===== src/rtl/ysyx_22050854_ifu_fetch.sv =====
// Instruction fetch: issues one AR/R read per PC, picks the 32-bit word and holds it in IF/ID.
// At most one read is in flight; no read is issued while IF/ID is valid.
module ysyx_22050854_ifu_fetch #(
  parameter logic [31:0] RESET_INST = 32'h00000013,
  parameter logic [31:0] ERR_INST   = 32'h00000000
) (
  input  logic        clk,
  input  logic        rst,
  input  logic [31:0] fetch_pc,
  input  logic        stall,
  input  logic        flush,
  output logic        mem_arvalid,
  output logic [31:0] mem_araddr,
  input  logic        mem_arready,
  input  logic        mem_rvalid,
  input  logic [63:0] mem_rdata,
  input  logic [1:0]  mem_rresp,
  output logic        mem_rready,
  output logic        if_id_valid,
  output logic [31:0] if_id_pc,
  output logic [31:0] if_id_inst,
  output logic        fetch_err
);

  typedef enum logic [1:0] {IDLE, REQ, WAIT} state_t;

  state_t      state, state_nxt;
  logic        arvalid_q, arvalid_nxt;
  logic [31:0] araddr_q, araddr_nxt;
  logic        rready_q, rready_nxt;
  logic        valid_q, valid_nxt;
  logic [31:0] pc_q, pc_nxt;
  logic [31:0] inst_q, inst_nxt;
  logic        err_q, err_nxt;
  logic        drop_q, drop_nxt;
  logic [31:0] req_pc_q, req_pc_nxt;

  always_ff @(posedge clk) begin
    if (rst) begin
      state     <= IDLE;
      arvalid_q <= 1'b0;
      araddr_q  <= 32'h0;
      rready_q  <= 1'b0;
      valid_q   <= 1'b0;
      pc_q      <= 32'h0;
      inst_q    <= RESET_INST;
      err_q     <= 1'b0;
      drop_q    <= 1'b0;
      req_pc_q  <= 32'h0;
    end else begin
      state     <= state_nxt;
      arvalid_q <= arvalid_nxt;
      araddr_q  <= araddr_nxt;
      rready_q  <= rready_nxt;
      valid_q   <= valid_nxt;
      pc_q      <= pc_nxt;
      inst_q    <= inst_nxt;
      err_q     <= err_nxt;
      drop_q    <= drop_nxt;
      req_pc_q  <= req_pc_nxt;
    end
  end

  always_comb begin
    state_nxt   = state;
    arvalid_nxt = arvalid_q;
    araddr_nxt  = araddr_q;
    rready_nxt  = rready_q;
    valid_nxt   = valid_q;
    pc_nxt      = pc_q;
    inst_nxt    = inst_q;
    err_nxt     = err_q;
    drop_nxt    = drop_q;
    req_pc_nxt  = req_pc_q;

    // IF/ID consume/flush; flush wins over stall
    if (flush) begin
      valid_nxt = 1'b0;
      err_nxt   = 1'b0;
      inst_nxt  = RESET_INST;
    end else if (valid_q && !stall) begin
      valid_nxt = 1'b0;
    end

    case (state)
      IDLE: begin
        if (!valid_q && !flush) begin
          if (fetch_pc[1:0] != 2'b00) begin
            valid_nxt = 1'b1;
            pc_nxt    = fetch_pc;
            inst_nxt  = ERR_INST;
            err_nxt   = 1'b1;
          end else begin
            req_pc_nxt  = fetch_pc;
            araddr_nxt  = {fetch_pc[31:3], 3'b000};
            arvalid_nxt = 1'b1;
            state_nxt   = REQ;
          end
        end
      end
      REQ: begin
        // a request already on the bus cannot be withdrawn; remember to drop its beat
        if (flush) drop_nxt = 1'b1;
        if (mem_arready) begin
          arvalid_nxt = 1'b0;
          rready_nxt  = 1'b1;
          state_nxt   = WAIT;
        end
      end
      WAIT: begin
        if (mem_rvalid) begin
          rready_nxt = 1'b0;
          state_nxt  = IDLE;
          drop_nxt   = 1'b0;
          if (!drop_q && !flush) begin
            valid_nxt = 1'b1;
            pc_nxt    = req_pc_q;
            if (mem_rresp == 2'b00) begin
              err_nxt  = 1'b0;
              inst_nxt = req_pc_q[2] ? mem_rdata[63:32] : mem_rdata[31:0];
            end else begin
              err_nxt  = 1'b1;
              inst_nxt = ERR_INST;
            end
          end
        end else if (flush) begin
          drop_nxt = 1'b1;
        end
      end
      default: state_nxt = IDLE;
    endcase
  end

  assign mem_arvalid = arvalid_q;
  assign mem_araddr  = araddr_q;
  assign mem_rready  = rready_q;
  assign if_id_valid = valid_q;
  assign if_id_pc    = pc_q;
  assign if_id_inst  = inst_q;
  assign fetch_err   = err_q;

endmodule


===== config.mk =====
export PLATFORM = ihp-sg13g2
export DESIGN_NAME = ysyx_22050854_ifu_fetch
export DESIGN_NICKNAME = d
export VERILOG_FILES = /design/src/rtl/ysyx_22050854_ifu_fetch.sv
export SDC_FILE = /design/constraint.sdc
export NUM_CORES = 1
export LEC_CHECK = 0
export BUFFER_PORTS_ARGS = -buffer_cell sg13g2_buf_2
export CORE_MARGIN = 20
export CORE_UTILIZATION = 32
export DETAILED_ROUTE_END_ITERATION = 10
export GPL_ROUTABILITY_DRIVEN = 1
export PLACE_DENSITY = 0.53
export SLEW_MARGIN = 20
export SYNTH_ARGS = -nofsm -noshare
export SYNTH_HDL_FRONTEND = slang
export SYNTH_SLANG_ARGS = --single-unit

===== constraint.sdc =====
create_clock -name clk -period 3.2 [get_ports clk]
set_input_delay 0 -clock clk [delete_from_list [all_inputs] [get_ports clk]]
set_output_delay 0 -clock clk [all_outputs]
set_load 0.02 [all_outputs]

# Word-level counts from Yosys, hierarchy flattened
# Index checks and enable logic that the tools add are counted.
# Widths: inputs -> output; s select.
[totals] latchBits=0 inputBits=104 rom_bits=0 mem_bits_rw=0 word_cells=79 memories=0 out_inout_bits=100 reg_bits=132
[op_classes] n_eq_ne=8 n_reduce_logical=18 add_sub_neg=0 shifts=0 div=0 mul=0 mux=42 bitwise=1 n_lt_le_gt_ge=0
[ops] cell="$mux 32" n=11
[ops] cell="$pmux 32 s2" n=2
[ops] cell="$mux 1" n=19
[ops] cell="$ne 2x2->1 const B" n=6
[ops] cell="$pmux 1 s2" n=5
[ops] cell="$mux 2" n=4
[ops] cell="$reduce_and 4->1" n=2
[ops] cell="$reduce_bool 2->1" n=4
[ops] cell="$pmux 2 s3" n=1
[ops] cell="$reduce_and 3->1" n=2
[ops] cell="$reduce_and 5->1" n=1
[ops] cell="$logic_not 1->1" n=4
[ops] cell="$logic_not 2->1" n=2
[ops] cell="$logic_and 1x1->1" n=3
[ops] cell="$eq 2x1->1 const B" n=1
[ops] cell="$eq 2x2->1 const B" n=1
[ops] cell="$not 1->1" n=1

# Depth between registers and ports, before layout
# Gate-level depths: netlist of run 1.
[depth] word_depth=7 depth_mapped=9 ltp_nobuf=4

# Worst setup path after synthesis of run 1
# Ideal clock, no wire load.
[synth_path] kind="reg-to-reg" start="reg state[1]" end="reg inst_q[12], in the netlist if_id_inst[12]" arrival_time_ns=0.986 required_time_ns=3.072 slack_ns=2.086 path_buffers=5 path_stages_with_launch=10 period_less_slack_ns=1.114 setup_ns=0.128 path_cell_list="dfrbpq_1 -> buf_8 -> nor2b_2 -> buf_8 -> and4_1 -> buf_8 -> nand2b_2 -> buf_4 -> buf_4 -> o21ai_1"
[synth_between] elab_chain_cells=2 elab_cells_between_ends=3 cone_classes="eq/ne (1); mux (1); reduce/logical (1)"
[synth_lines] item="start, declared" line_no="27" rtl="state_t state, state_nxt;"
[synth_lines] item="start signal, assigned" line_no="51" rtl="state <= state_nxt;"
[synth_lines] item="$eq 2x2->1 or $logic_not 2->1 (tied branches)" line_no="85" rtl="case (state)"
[synth_lines] item="$pmux 32 s2 (*)" line_no="85"
[synth_lines] item="end signal, assigned" line_no="57" rtl="inst_q <= inst_nxt;"
[synth_lines] item="end, declared" line_no="33" rtl="logic [31:0] inst_q, inst_nxt;"
# Every way passes the cells marked *; elsewhere a longest branch is shown, timed or not.
# A chain may end at the register's enable or synchronous reset.

# Final worst setup path of run 1
[layout_path] start="reg req_pc_q[2]" end="reg inst_q[11], in the netlist if_id_inst[11]"
[layout_between] elab_chain_cells=5
[layout_lines] item="start, declared" line_no="36" rtl="logic [31:0] req_pc_q, req_pc_nxt;"
[layout_lines] item="start signal, assigned" line_no="60" rtl="req_pc_q <= req_pc_nxt;"
[layout_lines] item="$mux 32" line_no="120" rtl="inst_nxt = req_pc_q[2] ? mem_rdata[63:32] : mem_rdata[31:0];"
[layout_lines] item="$mux 32" line_no="118" rtl="if (mem_rresp == 2'b00) begin"
[layout_lines] item="$mux 32" line_no="115" rtl="if (!drop_q && !flush) begin"
[layout_lines] item="$mux 32" line_no="111" rtl="if (mem_rvalid) begin"
[layout_lines] item="$pmux 32 s2" line_no="85"
# No other way between the ends.

==> results of run 1 <==
what timing repair did:
item                                   in CTS  in global routing
hold buffers                               96                  0
setup buffers                               0                  0
resized for setup                           0                  0
setup endpoints to repair                   0                  0
endpoints found under the hold margin      89                  0
final cells by class:
| type | count | area [um2] | area share, % |
|---|---|---|---|
| clock buffers | 17 | 749.3 | 5.242 |
| inverters | 5 | 27.22 | 0.1904 |
| clock inverters | 9 | 48.99 | 0.3427 |
| repair buffers | 352 | 3788 | 26.50 |
| multi-input cells | 417 | 3866 | 27.05 |
| tie cells | 106 | 769.3 | 5.381 |
| flip-flops and latches | 103 | 5046 | 35.30 |
flip-flops by register name, summed over array words and instances (netlist names):
name,cells
req_pc_q,32
if_id_inst,32
state,2
drop_q,1
if_id_pc,32
mem_rready,1
fetch_err,1
if_id_valid,1
mem_arvalid,1
tightest hold or removal path, cell delays in order:
cell	delay, ps
buf_2	70
nand2_1	30
a21oi_1	60
mux2_1	110
cells in the final DEF (no fill, tap or decap), types with 16 or more instances in the layout:
cell           instances
buf_16                16
nand2_1              157
tiehi                103
buf_2                200
dfrbpq_1             103
nor2b_1               61
mux2_1                37
dlygate4sd3_1         96
buf_1                 56
a21oi_1               99
o21ai_1               32
path summary, 6_finish.rpt:
path	endpoint	cells after the start	start	slack [ps]
setup / recovery	if_id_inst[11]	7	req_pc_q[2]	1480
hold / removal	if_id_pc[1]	4	fetch_pc[1]	20
setup reg to reg	if_id_inst[11]	7	req_pc_q[2]	1480
hold reg to reg	req_pc_q[0]	1	req_pc_q[0]	270
power by group:
group | switching (mW) | internal, mW | total, mW
clock | 0.384 | 0.757 | 1.14
sequential | 0.0197 | 1.80 | 1.82
combinational | 0.151 | 0.194 | 0.345
stage by stage:
step                      hold WS (ps)  worst slack [ps]  util, %  power (mW)  std cells
after global routing             6.163              1274    48.23       3.412       1009
after floorplan                  86.54              2086        -       2.006        712
after detailed placement         184.7              1543    40.25       2.103        887
after global placement           185.8              1637    40.25       2.102        887
after CTS                        1.823              1468    48.23       3.333       1009
final                            17.19              1477    48.23       3.305       1009
routing by layer:
metal	vias up	share of wire (%)	wire length (um)
Metal1	2732	-	-
Metal2	2064	51	11950
Metal3	23	49	11450
Metal4	0	0.34	80
Metal5	-	0	0
logic make-up after synthesis:
| family | Yosys count | synth area share, % |
|---|---|---|
| mux | 37 | 6.870 |
| buf+inv | 86 | 8.652 |
| compound gates | 135 | 12.72 |
| other cells | 2 | 0.1485 |
| simple gates | 245 | 19.98 |
| flops | 103 | 51.63 |
==> results.sh, run 1 <==
export IMPL_fmax_mhz=580.2
export IMPL_nFillCells=1764
export IMPL_cap_violations=0
export IMPL_grt_pass1_vias=5249
export IMPL_synth_common_cells="nand2_1, dfrbpq_1, a21oi_1"
export IMPL_synth_distinct_cells=27
export IMPL_metal2_usage_pct=15.37
export IMPL_core_area_mm2=0.02964
export IMPL_hpwl_mm=18.74
export IMPL_ys_ff_latch=103
export IMPL_antenna_found_initial=0
export IMPL_clockRootBuffer="buf_8"
export IMPL_worstSetupPathType="reg -> reg"
export IMPL_hold_viol_final=0
export IMPL_insertion_delay_ps=300
export IMPL_yosys_top_cells_area="dfrbpq_1, nand2_1, a21oi_1"
export IMPL_leakagePower_nw=1058
export IMPL_critical_path_max_stage_delay_ps=390
export IMPL_drc=0
export IMPL_rsz0062_at_grt="false"
export IMPL_synth_top_flop_cell="dfrbpq_1"
export IMPL_finalWeightedCongestion=0.5971
export IMPL_final_net_count=1106
export IMPL_drt_iter0_drc=126
export IMPL_yosysWarnings=1
export IMPL_final_area_mm2=0.01430
export IMPL_power_density_mw_per_mm2=231.2
export IMPL_overflow=0
export IMPL_grt_use_metal4_pct=0
export IMPL_relSlewSlack_pct=79.60
export IMPL_finalSetupTns_ps=0
export IMPL_cts_buffers=17
export IMPL_synth_top_area_share_pct=51.63
export IMPL_fin_crit_sh_pct=53.86
export IMPL_grt_pass1_wl_mm=35.14
export IMPL_die_y_um=214.8
export IMPL_start_kind="flop"
export IMPL_antenna_cells=0
export IMPL_via_per_inst=4.776
export IMPL_synth_largest_area_cell="dfrbpq_1"
export IMPL_cts_buffer_depth=2
export IMPL_finalSetupViolCount=0
export IMPL_status="finished, violations left"
export IMPL_die_area_mm2=0.04612
export IMPL_drv_slew=0
export IMPL_slowest_stage="dlygate4sd3_1"
export IMPL_ys_seq_area_share_pct=51.63
export IMPL_period_minus_slack_ps=1724
export IMPL_postSynthAreaPerCell_um2=16.07
export IMPL_grt_max_degree=17
export IMPL_cts_tree="built"
export IMPL_path_cells="buf_1, buf_1, buf_1, buf_1, a21oi_1, dlygate4sd3_1, o21ai_1"
export IMPL_initial_core_util_pct=32.97
export IMPL_grt_use_metal3_pct=11.93
export IMPL_wl_mm=23.47
export IMPL_clkTransAtPathRegs_ps=30
export IMPL_setup_worst_path_end_class="flop"
export IMPL_synthMostInstantiatedCell="nand2_1"
export IMPL_fp_dieW_um=214.8
export IMPL_grt_most_used_layer="Metal2"
export IMPL_portBuffers=200
export IMPL_drv_fanout=1
export IMPL_antenna_left=0
export IMPL_syn_inst=608
export IMPL_vdd_drop_max_mv=4.218
export IMPL_worst_slew_pin_slew_ps=511.5
export IMPL_cp_num_buf_inv=5
export IMPL_cp_data_required_time_ps=3370
export IMPL_post_drt_wl_per_cell_um=23.26
export IMPL_cp_arrival_ps=1890
export IMPL_core_rowCount=45
export IMPL_numClockSinks=103
export IMPL_violations="fanout limit"
export IMPL_cts_htree_levels=4
export IMPL_post_dp_cell_area_mm2=0.01193
export IMPL_synthesis_area_mm2=0.009772
export IMPL_grt_use_total_pct=6.743
export IMPL_layout_drive_gt1_share_pct=21.80
export IMPL_syn2layout_area_growth_pct=46.29
export IMPL_vias=4819
export IMPL_worst_path_most_repeated_cell="buf_1"
export IMPL_ios=204
export IMPL_skew_ps=3.168
export IMPL_hold_class="in -> reg"
export IMPL_path_delay_family="buffers and inverters"
export IMPL_drt_first_pass_iters=4
export IMPL_n_tap_cell=0
export IMPL_path_max_fanout=8
No activity file was read; power rests on OpenSTA's default activity.
==> run 2, diff against run 1 <==
Clock period 3.2 ns to 1.7 ns, I/O delays scaled along.
==> results.sh, run 2 (same netlist as run 1, synthesis figures left out) <==
export IMPL_final_area_mm2=0.01444
export IMPL_power_density_mw_per_mm2=432.0
export IMPL_route_metal4_wl_um=139
export IMPL_setup_worst_path_end_class="flop"
export IMPL_p_total_mw=6.237
export IMPL_path_cells="buf_2, buf_1, a21oi_1, dlygate4sd3_1, o21ai_1"
export IMPL_die_area_mm2=0.04612
export IMPL_period_minus_slack_ps=1400
export IMPL_finalWeightedCongestion=0.6018
export IMPL_r2r_end="if_id_inst[24]"
export IMPL_clkTransAtPathRegs_ps=30
export IMPL_cts_buffers=17
export IMPL_initial_core_util_pct=32.97
export IMPL_drt_metal2_wl_mm=12.46
export IMPL_n_tap_cell=0
export IMPL_dr_wl_metal3_mm=12.07
export IMPL_drv_fanout=1
export IMPL_drt_first_pass_iters=4
export IMPL_clockRootBuffer="buf_8"
export IMPL_utilization_pct=48.71
export IMPL_violations="fanout limit"
export IMPL_post_dp_cell_area_mm2=0.01201
export IMPL_post_drt_wl_per_cell_um=24.19
export IMPL_antenna_found_initial=0
export IMPL_vdd_drop_max_mv=4.895
export IMPL_path_max_fanout=8
export IMPL_antenna_left=0
export IMPL_drv_slew=0
export IMPL_nFillCells=1761
export IMPL_ios=204
export IMPL_grt_pass1_vias=5411
export IMPL_cp_data_required_time_ps=1870
export IMPL_worstRegToRegCells=5
export IMPL_grt_use_total_pct=7.174
export IMPL_worst_slew_pin_slew_ps=270.0
export IMPL_fin_crit_sh_pct=82.35
export IMPL_final_net_count=1117
export IMPL_worstSetupPathType="reg -> reg"
export IMPL_drt_iter0_drc=207
export IMPL_drc=0
export IMPL_start_kind="flop"
export IMPL_grt_max_degree=17
export IMPL_core_area_mm2=0.02964
export IMPL_hold_class="in -> reg"
export IMPL_hpwl_mm=19.18
export IMPL_grt_pass1_wl_mm=37.04
export IMPL_relSlewSlack_pct=89.23
export IMPL_cts_buffer_depth=2
export IMPL_antenna_cells=0
export IMPL_placed_cells=894
export IMPL_fp_dieW_um=214.8
export IMPL_cts_tree="built"
export IMPL_layout_common_cells="buf_2, nand2_1, dfrbpq_1, tiehi, dlygate4sd3_1"
export IMPL_cp_arrival_ps=1570
export IMPL_wl_mm=24.67
export IMPL_rsz0062_at_grt="false"
export IMPL_portBuffers=200
export IMPL_final_common_cell="buf_2"
export IMPL_crit_end="if_id_inst[24]"
export IMPL_highest_layer="Metal4"
export IMPL_cts_repair_resized=0
export IMPL_reg2reg_slack_ps=300
export IMPL_slowest_stage="dlygate4sd3_1"
export IMPL_skew_ps=6.014
export IMPL_layout_drive_gt1_share_pct=22.16
export IMPL_core_rowCount=45
export IMPL_cap_violations=0
export IMPL_status="finished, violations left"
export IMPL_finalSetupTns_ps=0
export IMPL_insertion_delay_ps=300
export IMPL_via_per_inst=4.851
export IMPL_r2r_start="req_pc_q[2]"
export IMPL_finalSetupViolCount=0
export IMPL_layout_cells_non_filler=1020
export IMPL_critical_path_max_stage_delay_ps=400
export IMPL_syn2layout_area_growth_pct=47.74
export IMPL_cts_htree_levels=4
export IMPL_cts_setup_buffers=0
export IMPL_die_y_um=214.8
export IMPL_overflow=0
export IMPL_hold_viol_final=0
export IMPL_vias=4948
export IMPL_fmax_mhz=714.3
export IMPL_leakagePower_nw=1047
export IMPL_numClockSinks=103
export IMPL_crit_start="req_pc_q[2]"
## run 2: timing repair
item / 4_1_cts / 5_1_grt
hold buffers: 100 / 0
setup endpoints to repair: 0 / 0
endpoints found under the hold margin: 99 / 0
## run 2: through the flow
step                      hold WS, ps  setup slack (ps)
after floorplan                 86.54             586.5
after CTS                       55.40             304.9
after detailed placement        183.6             337.6
after global placement          185.5             400.6
after global routing            77.73             188.7
final                           60.07             300.0
## run 2: how the worst min path moves through the flow
stage | from | endpoint | slack [ps] | depth (start not counted)
2_1_floorplan | mem_arready | mem_arvalid | 90 | 1
3_3_place_gp | fetch_pc[26] | req_pc_q[26] | 190 | 3
3_5_place_dp | fetch_pc[18] | req_pc_q[18] | 180 | 3
4_1_cts | rst | req_pc_q[11] | 60 | 3
5_1_grt | rst | req_pc_q[9] | 80 | 3
6_report | rst | req_pc_q[8] | 60 | 3
## run 2: cell type report
class	instances	area, um2	area share, %
Multi-Input combinational cell	417	3866	26.78
Inverter	5	27.22	0.1885
Sequential cell	103	5046	34.95
Clock inverter	9	48.99	0.3393
Timing Repair Buffer	363	3930	27.22
Clock buffer	17	749.3	5.190
Tie cell	106	769.3	5.329
## run 2: worst max-delay path: cells and delay by family (launching register included)
family	cells	cell delay [ps]
flip-flops	1	340
AO/OA/AOI/OAI	2	180
buffers and inverters	3	750
## run 2: routing by layer
layer   track usage (%)  up-vias
Metal1                -     2763
Metal5                0        -
Metal3            12.43       27
Metal4                0        0
Metal2            16.69     2158
## run 2: report_power, final
| part | total, mW | internal [mW] | switching (mW) |
|---|---|---|---|
| combinational | 0.665 | 0.375 | 0.290 |
| clock | 2.15 | 1.43 | 0.725 |
| sequential | 3.42 | 3.39 | 0.0356 |
| total | 6.24 | 5.19 | 1.05 |
==> run 3, diff against run 2 <==
Settings changed: PLACE_DENSITY 0.53 to 0.55.
Clock period 1.7 ns to 1.18 ns, I/O delays scaled along.
==> results.sh, run 3 (same netlist as run 1, synthesis figures left out) <==
export IMPL_layout_drive_gt1_share_pct=24.08
export IMPL_utilization_pct=49.58
export IMPL_hold_viol_final=0
export IMPL_seqPwrFrac_pct=54.8
export IMPL_syn2layout_area_growth_pct=50.37
export IMPL_cts_buffers=17
export IMPL_cts_htree_levels=4
export IMPL_antenna_cells=0
export IMPL_cp_arrival_ps=1280
export IMPL_p_int_mw=7.479
export IMPL_period_minus_slack_ps=1095
export IMPL_core_rowCount=45
export IMPL_grt_max_degree=17
export IMPL_drt_iter0_drc=188
export IMPL_initial_core_util_pct=32.97
export IMPL_antenna_found_initial=0
export IMPL_overflow=0
export IMPL_clockRootBuffer="buf_8"
export IMPL_worstSetupPathType="reg -> reg"
export IMPL_hold_class="in -> reg"
export IMPL_finalWeightedCongestion=0.6053
export IMPL_ff_latch_area_mm2=0.005048
export IMPL_wl_mm=25.11
export IMPL_drv_slew=0
export IMPL_antenna_left=0
export IMPL_via_per_inst=4.878
export IMPL_status="finished, violations left"
export IMPL_final_common_cell="buf_2"
export IMPL_vdd_drop_max_mv=16.21
export IMPL_n_tap_cell=0
export IMPL_power_switching_mw=1.512
export IMPL_setup_worst_path_end_class="flop"
export IMPL_start_kind="flop"
export IMPL_placed_cells=910
export IMPL_portBuffers=200
export IMPL_die_area_mm2=0.04612
export IMPL_path_cells="nor4_2, nand2_1, and2_1, buf_4, buf_4, mux2_1"
export IMPL_nFillCells=1727
export IMPL_final_net_count=1135
export IMPL_fp_dieW_um=214.8
export IMPL_grt_pass1_wl_mm=36.94
export IMPL_cp_data_required_time_ps=1360
export IMPL_numClockSinks=103
export IMPL_skew_ps=3.011
export IMPL_insertion_delay_ps=300
export IMPL_layout_common_cells="buf_2, nand2_1, tiehi, dfrbpq_1, dlygate4sd3_1"
export IMPL_drc=0
export IMPL_slowest_stage="dfrbpq_1"
export IMPL_cts_tree="built"
export IMPL_vias=5063
export IMPL_grt_use_total_pct=7.236
export IMPL_drv_fanout=1
export IMPL_fmax_mhz=913.1
export IMPL_layout_cells_non_filler=1038
export IMPL_worst_path_most_repeated_cell="buf_4"
export IMPL_multiInputGateArea_mm2=0.003870
export IMPL_comb_power_share_pct=10.9
export IMPL_finalSetupViolCount=0
export IMPL_drt_first_pass_iters=4
export IMPL_power_density_mw_per_mm2=611.9
export IMPL_worst_slew_pin_slew_ps=179.2
export IMPL_grt_pass1_vias=5308
export IMPL_critical_path_max_stage_delay_ps=220
export IMPL_violations="fanout limit"
export IMPL_ios=204
export IMPL_leakagePower_nw=1040
export IMPL_pwr_share_clk_pct=34.4
export IMPL_die_y_um=214.8
export IMPL_core_area_mm2=0.02964
export IMPL_path_max_fanout=8
export IMPL_relSlewSlack_pct=92.85
export IMPL_clkTransAtPathRegs_ps=30
export IMPL_cap_violations=0
export IMPL_post_drt_wl_per_cell_um=24.19
export IMPL_fin_crit_sh_pct=92.81
export IMPL_p_sw_share_pct=16.82
export IMPL_cts_buffer_depth=2
export IMPL_hpwl_mm=18.77
run 3: cell count changes in the layout (fill, tap and decap cells not counted):
cell / previous run / this run
buf_2: 205 / 217
buf_4: 0 / 7
buf_1: 57 / 53
buf_8: 2 / 5
dfrbpq_1: 103 / 102
dfrbpq_2: 0 / 1
nor2b_1: 61 / 60
nor2b_2: 1 / 2
run 3: path summary, 6_finish.rpt:
path	start	to	depth (start not counted)	slack (ps)
setup / recovery	state[0]	if_id_pc[28]	6	80
hold / removal	rst	req_pc_q[13]	3	20
setup reg to reg	state[0]	if_id_pc[28]	6	80
hold reg to reg	req_pc_q[0]	req_pc_q[0]	1	270
run 3: area by class of cell:
type | count | area share, %
Timing Repair Buffer | 381 | 28.46
Multi-Input combinational cell | 417 | 26.34
Sequential cell | 103 | 34.35
Tie cell | 106 | 5.235
Clock inverter | 9 | 0.3334
Clock buffer | 17 | 5.099
Inverter | 5 | 0.1852
run 3: metrics by stage:
step / TNS [ps] / total power [mW] / setup slack [ps] / cell area, um2 / hold slack [ps]
detailed placement: 0 / 5.730 / 4.558 / 12230 / 181.0
global placement: 0 / 5.731 / 14.35 / 12230 / 178.3
finish: 0 / 8.992 / 84.79 / 14690 / 15.06
floorplan: 0 / 5.440 / 66.46 / 10530 / 86.54
global route: -3.719 / 9.295 / -3.719 / 14690 / 16.29
CTS: 0 / 9.072 / 31.15 / 14660 / 8.053
run 3: critical path, delay by kind of cell, from the launching register on:
family	cells	cell delay, ps
multiplexers	1	140
AND/OR/NAND/NOR	3	390
buffers and inverters	2	230
flip-flops	1	220
run 3: power groups by stage:
stage	Clock [mW]	Combinational (mW)	Sequential (mW)
after floorplan	0	0.435	5.00
after global placement	0	0.763	4.97
after detailed placement	0	0.762	4.97
after CTS	3.18	0.970	4.92
after global routing	3.30	1.06	4.93
final	3.09	0.977	4.92
run 3: timing repair:
action | 4_1_cts | 5_1_grt
setup buffers | 0 | 2
resized for setup | 1 | 8
setup endpoints to repair | 1 | 57
hold endpoints to repair | 99 | 0
pin swaps | 0 | 1
hold buffers | 100 | 0
run 3: per-layer routing:
| metal | share of wire, % | global-route usage, % | wire length (um) |
|---|---|---|---|
| Metal2 | 51 | 17.20 | 12760 |
| Metal3 | 47 | 12.17 | 11900 |
| Metal4 | 1.8 | 0.09670 | 448 |
| Metal5 | 0 | 0 | 0 |
